**config.mk**
```make
export PLATFORM = asap7
export DESIGN_NAME = reset_request_watchdog
export DESIGN_NICKNAME = d
export VERILOG_FILES = /design/src/rtl/reset_request_watchdog.sv
export SDC_FILE = /design/constraint.sdc
export NUM_CORES = 1
export LEC_CHECK = 0
export BUFFER_PORTS_ARGS = -buffer_cell BUFx2_ASAP7_75t_R
export CORE_MARGIN = 1.2
export CORE_UTILIZATION = 35
export CORNER = TC
export DETAILED_ROUTE_END_ITERATION = 10
export GPL_TIMING_DRIVEN = 0
export PLACE_DENSITY = 0.54
export SYNTH_ARGS = -nofsm -noshare
export SYNTH_HDL_FRONTEND = slang
export SYNTH_SLANG_ARGS = --single-unit
```
**constraint.sdc**
```tcl
# times in ps, capacitances in fF
create_clock -name clk_i -period 390 [get_ports clk_i]
set_input_delay 78 -clock clk_i [delete_from_list [all_inputs] [get_ports clk_i]]
set_output_delay 78 -clock clk_i [all_outputs]
set_load 2 [all_outputs]
```
**src/rtl/reset_request_watchdog.sv**
```systemverilog
// Watchdog that raises a one-cycle reset request on timeout and follows the generated reset to completion.
// Define WDT_WINDOW_EN to build the windowed variant, where a kick below WINDOW_OPEN is a violation.
module reset_request_watchdog #(
    parameter int unsigned TIMEOUT_CYCLES = 1000,
    parameter int unsigned ACK_TIMEOUT    = 8,
    parameter int unsigned WINDOW_OPEN    = 250,
    localparam int unsigned CNT_W         = $clog2(TIMEOUT_CYCLES + 1)
) (
    input  logic             clk_i,
    input  logic             rst_n_i,
    input  logic             enable_i,
    input  logic             kick_i,
    input  logic             rst_n_generated_i,
    output logic             trigger_o,
    output logic             busy_o,
    output logic             ack_error_o,
    output logic [7:0]       expire_cnt_o,
    output logic [CNT_W-1:0] count_o
);

    localparam int unsigned      ACK_W    = $clog2(ACK_TIMEOUT + 1);
    localparam logic [CNT_W-1:0] CNT_LAST = CNT_W'(TIMEOUT_CYCLES - 1);
    localparam logic [ACK_W-1:0] ACK_LAST = ACK_W'(ACK_TIMEOUT - 1);

    if (TIMEOUT_CYCLES < 2 || ACK_TIMEOUT < 1 || WINDOW_OPEN >= TIMEOUT_CYCLES) begin : g_param_check
        $error("reset_request_watchdog: invalid parameter combination");
    end

    typedef enum logic [2:0] {
        DISABLED,
        COUNTING,
        REQUEST,
        WAIT_ASSERT,
        WAIT_RELEASE
    } state_e;

    state_e           state_q, state_d;
    logic [CNT_W-1:0] count_q, count_d;
    logic [ACK_W-1:0] ack_cnt_q, ack_cnt_d;
    logic             ack_error_q, ack_error_d;
    logic [7:0]       expire_q, expire_d;
    logic             trigger_q;
    logic             kick_violation;

`ifdef WDT_WINDOW_EN
    localparam logic [CNT_W-1:0] WIN_OPEN = CNT_W'(WINDOW_OPEN);
    assign kick_violation = kick_i && (count_q < WIN_OPEN);
`else
    assign kick_violation = 1'b0;
`endif

    always_comb begin
        state_d     = state_q;
        count_d     = count_q;
        ack_cnt_d   = ack_cnt_q;
        ack_error_d = ack_error_q;
        expire_d    = expire_q;
        case (state_q)
            DISABLED: begin
                count_d = '0;
                if (enable_i) state_d = COUNTING;
            end
            COUNTING: begin
                // A kick on the last count still restarts; disable has top priority.
                if (!enable_i) begin
                    state_d = DISABLED;
                    count_d = '0;
                end else if (kick_violation) begin
                    state_d = REQUEST;
                end else if (kick_i) begin
                    count_d = '0;
                end else if (count_q == CNT_LAST) begin
                    state_d = REQUEST;
                end else begin
                    count_d = count_q + 1'b1;
                end
            end
            REQUEST: begin
                ack_cnt_d = '0;
                state_d   = WAIT_ASSERT;
            end
            WAIT_ASSERT: begin
                if (!rst_n_generated_i) begin
                    state_d = WAIT_RELEASE;
                end else if (ack_cnt_q == ACK_LAST) begin
                    ack_error_d = 1'b1;
                    state_d     = REQUEST;
                end else begin
                    ack_cnt_d = ack_cnt_q + 1'b1;
                end
            end
            WAIT_RELEASE: begin
                if (rst_n_generated_i) begin
                    count_d = '0;
                    state_d = enable_i ? COUNTING : DISABLED;
                    if (expire_q != 8'hFF) expire_d = expire_q + 8'd1;
                end
            end
            default: state_d = DISABLED;
        endcase
    end

    // trigger is registered from the next state so it is high exactly during REQUEST.
    always_ff @(posedge clk_i) begin
        if (!rst_n_i) begin
            state_q     <= DISABLED;
            count_q     <= '0;
            ack_cnt_q   <= '0;
            ack_error_q <= 1'b0;
            expire_q    <= 8'd0;
            trigger_q   <= 1'b0;
        end else begin
            state_q     <= state_d;
            count_q     <= count_d;
            ack_cnt_q   <= ack_cnt_d;
            ack_error_q <= ack_error_d;
            expire_q    <= expire_d;
            trigger_q   <= (state_d == REQUEST);
        end
    end

    assign trigger_o    = trigger_q;
    assign busy_o       = (state_q == REQUEST) || (state_q == WAIT_ASSERT) || (state_q == WAIT_RELEASE);
    assign ack_error_o  = ack_error_q;
    assign expire_cnt_o = expire_q;
    assign count_o      = count_q;

endmodule
```
==> key figures, run 1 <==
Yosys
  • Count leader, synth: INVx1
  • Syn Nets: 182
  • Dominant cell type by area after synthesis: DFFHQNx1
  • Unique masters post-synth: 28
  • Yosys Warn Count: 1
  • Mapped Cells: 177
  • Synth area leaders: DFFHQNx1, INVx1, AO21x1, AND3x1, AND2x2
  • Seq/Total Area, Yosys: 36.91%
  • Flops & latches, synth: 27
  • Most common library cells after synthesis: INVx1, DFFHQNx1, AO21x1
  • Post-synthesis async set-or-reset flop share: 0%
  • Top_reg_cell synth: DFFHQNx1
  • Avg Cell Area, Syn: 0.1205 um2
  • Mapped cell area: 21.33 um2
  • Top cell type's share of synthesized area: 36.91%

Timing
  • # setup viols final: 0
  • Count of pins over their slew limit: 0
  • Final Hold Fails: 0
  • RSZ-0062 raised after global routing: false
  • Final min period: 313.8 ps
  • PnR worst setup slack: 76.21 ps
  • Clk_skew: 5.572 ps
  • Worst-Margin Slew: 62.25 ps
  • Max Clk Rate: 3187 MHz
  • Tcrit/Tclk final: 80.46%
  • Slew HR: 80.55%
  • Setup TNS: 0 ps

Flow run
  • Max-Cap Viols: 0

Clock network
  • TritonCTS Buffers: 3
  • H-tree Lvls: 1
  • Max clock buf depth: 2
  • Post-CTS Setup Bufs: 0
  • Hold-fix buffers at CTS: 0
  • TritonCTS clock tree: done
  • CTS Sinks: 27
  • Clock Pin Slew Worst Setup and Hold Paths: 51 ps
  • Root buffer cell: BUFx2
  • Cts repair resizes: 0
  • Worst-Skew Late Latency: 54 ps

Die
  • Core Box Area: 58.38 um2
  • I/O pin total: 26
  • Total die area: 104.2 um2
  • Row count: 28
  • Initial core utilization: 36.54%
  • Die X: 10.21 um
  • Die Ht: 10.21 um

Critical path
  • Worst Path Class, Setup: reg2out
  • Critical Path RT: 312 ps
  • Reg-to-reg slack, setup: 94 ps
  • Worst Reg-to-Reg Cells: 5
  • Largest fanout on the critical path: 10
  • Worst R2R End: expire_cnt_o[3]
  • Critical Path Sink Type: output port
  • CP Data Arrival Time: 236 ps
  • CP Launch Type: flop
  • Critical R2R Launch: state_q[0]
  • Crit. Startpoint: state_q[2]
  • Worst setup endpoint: busy_o

Global routing
  • Gr usage total: 5.157%
  • Grt ovf: 0
  • First-pass GRT wire length: 690 um
  • Largest net degree at the start of global routing: 17
  • Vias in the first global route: 1566

Final layout
  • Ratio of cells with drive above 1 in the final layout: 33.01%
  • Sequential cell area: 7.873 um2
  • Number of fill cells: 324
  • Final nets: 212
  • Final core occ: 43.58%
  • Post-route cell area: 25.44 um2
  • P&R area growth vs syn: 19.27%
  • Antenna Cells: 0
  • Area of the multi-input gates: 11.49 um2

Pwr
  • Largest vdd supply drop: 1772 uV
  • Leakage: 24.19 nW
  • Power density over cell area: 5920 nW/um2

Place
  • PortBufs: 25
  • Pre-CTS WS: 96.23 ps
  • Area after DPL: 24.79 um2
  • Post-DP HPWL: 324.9 um
  • Placer Congestion: 0.5261

Route
  • Drt first pass iters: 2
  • Vias per std cell: 6.382
  • Via count: 1672
  • Drt first-iter violations: 19
  • Routed len/inst: 1.603 um
  • DRT antenna net count: 0
  • Final Routed Wirelength: 420 um
  • DRC Markers: 0

Outcome
  • Status: finished, final reports clean

Hold path
  • Hold Crit Class: in2reg
-- how the worst min path moves through the flow --
stage	startpoint	to	slack [ps]	depth (start not counted)
final	rst_n_i	expire_cnt_o[7]	45	3
after CTS	rst_n_i	expire_cnt_o[7]	44	3
after floorplan	ack_cnt_q[3]	ack_cnt_q[3]	58	2
after global routing	rst_n_i	expire_cnt_o[7]	45	3
after global placement	ack_cnt_q[3]	ack_cnt_q[3]	60	2
after detailed placement	ack_cnt_q[3]	ack_cnt_q[3]	60	2
-- through the flow --
| stage | hold slack, ps | total power [mW] | cells |
|---|---|---|---|
| after floorplan | 57.67 | 0.09167 | 177 |
| after global routing | 44.77 | 0.1540 | 262 |
| final | 44.95 | 0.1506 | 262 |
| after detailed placement | 59.78 | 0.09382 | 258 |
| after CTS | 44.37 | 0.1516 | 262 |
| after global placement | 59.55 | 0.09382 | 258 |
-- cells by family (layout without fill, tap and decap cells) --
kind of cell / count (synthesis) / in the layout / share of synthesized area, %
and+or+nand+nor: 67 / 67 / 30.90
AOI/OAI and AO/OA: 41 / 41 / 20.71
buffers and inverters: 39 / 68 / 9.228
DFF: 27 / 27 / 36.91
xor gates and xnor gates: 3 / 3 / 2.256
-- metal layers --
metal | wire [um] | part of all wire [%] | GRT usage, % | vias to the layer above
M1 | - | - | - | 669
M2 | 167 | 40 | 11.54 | 877
M3 | 199 | 47 | 10.32 | 106
M4 | 35 | 8.3 | 1.473 | 20
M5 | 17 | 4.0 | 1.613 | 0
M6 | 0 | 0 | 0 | 0
M7 | 0 | 0 | 0 | -
-- sequential cells by signal, indices dropped and copies added (netlist names) --
signal        cells
count_o          10
ack_error_o       1
trigger_o         1
ack_cnt_q         4
expire_cnt_o      8
state_q           3
-- layout by cell type, fill, tap and decap left out, types with 8 or more instances in the layout --
master    Yosys  layout
OR4x1         8       8
INVx1        33      33
AND3x1       13      13
AO21x1       15      15
BUFx2         4      32
DFFHQNx1     27      27
AND2x2       11      11
-- worst max-delay path, stage by stage (launching register included) --
cell and delay (ps):
DFFHQNx1 62, BUFx2 34, INVx1 17, AND3x1 29
OR2x2 20, BUFx2 20
-- final cells by class --
cell class	instances	share of cell area, %
multi-input cells	111	45.16
flip-flops and latches	27	30.95
repair buffers	25	7.163
well taps	56	6.418
inverters	33	5.673
clock buffers	4	2.579
plain buffers	6	2.063
-- where the power goes --
group          switching, mW  total (mW)  internal (mW)
clock network         0.0273      0.0606         0.0334
registers           0.000561      0.0820         0.0815
logic                0.00455     0.00794        0.00338
No activity file was read; power rests on OpenSTA's default activity.
==> inputs of run 2 (changes only) <==
ABC_AREA = 1   (was not set)
PLACE_DENSITY = 0.56   (was 0.54)
clock period = 259 ps   (was 390 ps; I/O delays follow)
==> key figures, run 2 <==
Final layout
  • Number of fill cells: 377
  • P&R area growth vs syn: 21.04%
  • Sequential cell area: 7.932 um2
  • Ratio of cells with drive above 1 in the final layout: 38.55%
  • Antenna Cells: 0
  • Non-Filler Instances: 309
  • Max FFs per register: 10
  • Commonest non-fill, non-tap cell in the layout: BUFx2
  • Area of the multi-input gates: 15.10 um2
  • Most frequent cells in the layout: BUFx2, NAND2x1, AOI21x1, DFFHQNx1, OAI21x1
  • Final nets: 255

Die
  • Die Ht: 10.90 um
  • Total die area: 118.8 um2
  • Die X: 10.90 um
  • Core Box Area: 68.23 um2
  • Row count: 30
  • Initial core utilization: 37.07%
  • I/O pin total: 26

Global routing
  • First-pass GRT wire length: 767 um
  • Gr usage total: 4.784%
  • Vias in the first global route: 1681
  • Grt ovf: 0
  • Largest net degree at the start of global routing: 15

Critical path
  • Largest fanout on the critical path: 5
  • Crit. Startpoint: state_q[0]
  • Critical R2R Launch: state_q[2]
  • Critical Path RT: 207 ps
  • Critical Path Sink Type: output port
  • Worst Path Class, Setup: reg2out
  • Worst Reg-to-Reg Cells: 6
  • CP Data Arrival Time: 205 ps
  • CP Launch Type: flop

Pwr
  • Sequential fraction of design power: 64.7%
  • Largest vdd supply drop: 1883 uV
  • Internal power: 0.1429 mW
  • Power share of the clock group: 29.0%
  • Combinational fraction of design power: 6.4%
  • Power density over cell area: 6229 nW/um2
  • Net Sw Frac: 25.07%
  • Leakage: 30.11 nW
  • P_sw: 0.04782 mW

Yosys
  • Avg Cell Area, Syn: 0.1228 um2
  • Top cell type's share of synthesized area: 31.12%
  • Mapped cell area: 25.30 um2
  • Synth area leaders: DFFHQNx1, AOI21x1, OAI21x1, NAND2x1, NOR2x1
  • Syn Nets: 211
  • Count leader, synth: DFFHQNx1
  • Mapped Cells: 206
  • Seq/Total Area, Yosys: 31.12%
  • Flops & latches, synth: 27
  • Top_reg_cell synth: DFFHQNx1
  • Unique masters post-synth: 23
  • Most common library cells after synthesis: DFFHQNx1, NAND2x1, AOI21x1
  • Dominant cell type by area after synthesis: DFFHQNx1
  • Post-synthesis async set-or-reset flop share: 0%
  • Yosys Warn Count: 1

Timing
  • # setup viols final: 0
  • Final Hold Fails: 0
  • Worst-Margin Slew: 78.45 ps
  • Tcrit/Tclk final: 98.96%
  • Final min period: 256.3 ps
  • RSZ-0062 raised after global routing: true
  • Clk_skew: 4.262 ps
  • Max Clk Rate: 3901 MHz
  • Slew HR: 75.49%
  • Final Hold Slack: 24.57 ps
  • Count of pins over their slew limit: 0

Route
  • Routed length on M3: 216 um
  • Vias per std cell: 5.579
  • Routed len/inst: 1.456 um
  • Drt first-iter violations: 29
  • DRC Markers: 0
  • DRT antenna net count: 0
  • Uppermost routed layer: M5
  • Via count: 1724
  • M4 WL post-DR: 23 um
  • Drt first pass iters: 3
  • DRT M2 WL: 201 um
  • Final Routed Wirelength: 450 um

Clock network
  • Root buffer cell: BUFx2
  • Max clock buf depth: 2
  • TritonCTS Buffers: 3
  • H-tree Lvls: 1
  • Clock Pin Slew Worst Setup and Hold Paths: 48 ps
  • Hold-fix buffers at CTS: 0
  • Worst-Skew Late Latency: 53 ps
  • CTS Sinks: 27
  • TritonCTS clock tree: done

Place
  • PortBufs: 24
  • Post-DP HPWL: 334.7 um
  • # placed instances: 290
  • Placer Congestion: 0.5234

Hold path
  • Hold Crit Class: in2reg
  • Hold path start: rst_n_i
  • Min-Delay Path Depth: 3

Outcome
  • Status: finished, final reports clean

Flow run
  • Max-Cap Viols: 0
[run 2: layout make-up]
class                      count  share of cell area [%]
buffer                         4                   1.190
clock buffer                   4                  0.9524
inverter                      38                   6.476
multi-input combinational    137                   49.33
sequential                    27                   25.90
tap                           60                   5.714
timing repair buffer          39                   10.43
[run 2: kinds of logic after synthesis]
| kind of cell | count (synthesis) | synth area share (%) |
|---|---|---|
| XOR/XNOR | 8 | 5.072 |
| AND/OR/NAND/NOR | 73 | 29.68 |
| flip-flops | 27 | 31.12 |
| AO/OA/AOI/OAI | 56 | 24.96 |
| buffers and inverters | 42 | 9.164 |
[run 2: worst max-delay path: stages, from the launching register on]
cell and delay, ps:
DFFHQNx2 81, AND3x1 27, AO21x1 24, BUFx3 20
[run 2: per-stage QoR]
| stage | power [mW] | area, um2 | util (%) | setup slack [ps] | setup TNS [ps] |
|---|---|---|---|---|---|
| after floorplan | 0.1376 | 25.30 | - | 16.55 | 0 |
| after global placement | 0.1400 | 28.80 | 42.20 | 1.310 | 0 |
| after detailed placement | 0.1400 | 28.80 | 42.20 | 0.5002 | 0 |
| after CTS | 0.1908 | 29.48 | 43.21 | -2.848 | -2.848 |
| after global routing | 0.1954 | 30.62 | 44.87 | -7.442 | -11.15 |
| final | 0.1907 | 30.62 | 44.87 | 2.684 | 0 |
[run 2: layer usage]
layer  track usage [%]  vias up
M7                   0        -
M6                   0        0
M5               1.238        0
M4               1.463       12
M3               9.077       46
M2               11.37      925
M1                   -      741
[run 2: power groups by stage]
stage	logic, mW	registers, mW	clock network [mW]
floorplan	0.00835	0.129	0
global placement	0.0107	0.129	0
detailed placement	0.0107	0.129	0
CTS	0.0116	0.123	0.0559
global route	0.0129	0.123	0.0590
finish	0.0121	0.123	0.0552
[run 2: what timing repair did]
action,in CTS,in global routing
setup endpoints to repair,15,20
gates cloned,0,0
setup buffers,4,11
gates resized for setup,3,4
pin swaps,0,3
[run 2: final timing paths]
path	endpoint	slack (ps)
max	busy_o	3
min	expire_cnt_o[0]	25
max reg2reg	count_o[4]	8
min reg2reg	ack_cnt_q[2]	52
==> inputs of run 3 (changes only) <==
PLACE_DENSITY = 0.68   (was 0.56)
==> key figures, run 3 (synthesized netlist as in run 2, its figures left out) <==
Critical path
  • CP Data Arrival Time: 206 ps
  • Critical Path RT: 207 ps
  • Largest fanout on the critical path: 5
  • CP Launch Type: flop
  • Critical R2R Launch: state_q[1]
  • Reg-to-reg slack, setup: 8 ps
  • Worst R2R End: ack_cnt_q[2]
  • Critical Path Sink Type: output port
  • Worst Path Class, Setup: reg2out
  • Worst Reg-to-Reg Cells: 9

Clock network
  • TritonCTS clock tree: done
  • Hold-fix buffers at CTS: 0
  • CTS Sinks: 27
  • TritonCTS Buffers: 3
  • H-tree Lvls: 1
  • Clock Pin Slew Worst Setup and Hold Paths: 45 ps
  • Worst-Skew Late Latency: 52 ps
  • Root buffer cell: BUFx2
  • Max clock buf depth: 2

Pwr
  • Largest vdd supply drop: 2079 uV
  • Leakage: 29.82 nW
  • Power density over cell area: 6575 nW/um2
  • Net Sw Frac: 22.82%
  • Internal power: 0.1551 mW
  • Combinational fraction of design power: 6.0%
  • Pwr Total: 0.2010 mW
  • Sequential fraction of design power: 61.4%
  • P_sw: 0.04588 mW
  • Power share of the clock group: 32.7%

Final layout
  • Final nets: 253
  • Ratio of cells with drive above 1 in the final layout: 37.65%
  • P&R area growth vs syn: 20.87%
  • Number of fill cells: 373
  • Area of the multi-input gates: 15.16 um2
  • Antenna Cells: 0
  • Max FFs per register: 10
  • Commonest non-fill, non-tap cell in the layout: BUFx2
  • Most frequent cells in the layout: BUFx2, NAND2x1, DFFHQNx1, AOI21x1, OAI21x1
  • Sequential cell area: 7.917 um2

Global routing
  • Grt ovf: 0
  • Largest net degree at the start of global routing: 16
  • Gr usage total: 4.747%
  • Vias in the first global route: 1699
  • First-pass GRT wire length: 747 um

Timing
  • Count of pins over their slew limit: 0
  • RSZ-0062 raised after global routing: true
  • Max Clk Rate: 3883 MHz
  • Final min period: 257.5 ps
  • Final Hold Fails: 0
  • Clk_skew: 4.703 ps
  • Setup TNS: 0 ps
  • Slew HR: 75.29%
  • # setup viols final: 0
  • Tcrit/Tclk final: 99.44%
  • Worst-Margin Slew: 79.09 ps

Hold path
  • Hold path start: rst_n_i
  • Min-Delay Path Depth: 3
  • Hold Crit Class: in2reg
  • Hold endpoint: expire_cnt_o[0]

Route
  • Drt first-iter violations: 20
  • DRT antenna net count: 0
  • Final Routed Wirelength: 448 um
  • Via count: 1759
  • Routed len/inst: 1.459 um
  • Drt first pass iters: 2
  • Vias per std cell: 5.730
  • DRC Markers: 0

Place
  • Post-DP HPWL: 341.6 um
  • PortBufs: 24
  • Placer Congestion: 0.5239

Die
  • I/O pin total: 26
  • Core Box Area: 68.23 um2
  • Die X: 10.90 um
  • Row count: 30
  • Total die area: 118.8 um2
  • Die Ht: 10.90 um
  • Initial core utilization: 37.07%

Outcome
  • Status: finished, final reports clean

Flow run
  • Max-Cap Viols: 0
## run 3: critical path, cell delays in order, from the launching register on
cell      delay (ps)
DFFHQNx1          79
AND3x1            31
AO21x1            23
BUFx3             20
## run 3: layout make-up
cell class / count / area share (%)
multi-input cells: 137 / 49.59
flip-flops and latches: 27 / 25.89
repair buffers: 37 / 9.776
inverters: 38 / 6.438
well taps: 60 / 5.722
clock buffers: 4 / 1.383
plain buffers: 4 / 1.192
## run 3: worst max path at each step
stage,cells after the start,end,slack [ps],start
after global placement,9,ack_cnt_q[2],3,state_q[1]
after global routing,3,busy_o,-5,state_q[1]
after floorplan,9,ack_cnt_q[2],17,state_q[1]
final,3,busy_o,1,state_q[1]
after CTS,3,busy_o,-1,state_q[1]
after detailed placement,6,expire_cnt_o[4],-0.3,expire_cnt_o[0]
## run 3: stage by stage
stage	instance area [um2]	hold WS, ps	instances	setup WS [ps]	util [%]
2_1_floorplan	25.30	51.39	206	16.55	-
3_3_place_gp	28.80	52.74	290	3.363	42.20
3_5_place_dp	28.80	53.97	290	-0.2731	42.20
4_1_cts	29.93	24.49	301	-1.027	43.87
5_1_grt	30.57	22.91	307	-5.363	44.81
6_report	30.57	25.89	307	1.459	44.81
## run 3: power groups by stage
stage	Clock, mW	Combinational [mW]	Sequential (mW)
2_1_floorplan	0	0.00835	0.129
3_3_place_gp	0	0.0106	0.129
3_5_place_dp	0	0.0106	0.129
4_1_cts	0.0676	0.0116	0.123
5_1_grt	0.0711	0.0126	0.123
6_report	0.0657	0.0120	0.123
## run 3: what timing repair did
action / CTS / global route
resized for setup: 3 / 4
setup endpoints to repair: 17 / 13
setup buffers: 7 / 6
pin swaps: 1 / 1
gates cloned: 0 / 0
## run 3: routing by layer
| layer | track usage, % | routed length, um |
|---|---|---|
| M2 | 10.44 | 190 |
| M3 | 9.306 | 216 |
| M4 | 1.928 | 31 |
| M5 | 1.342 | 9 |
| M6 | 0 | 0 |
| M7 | 0 | 0 |
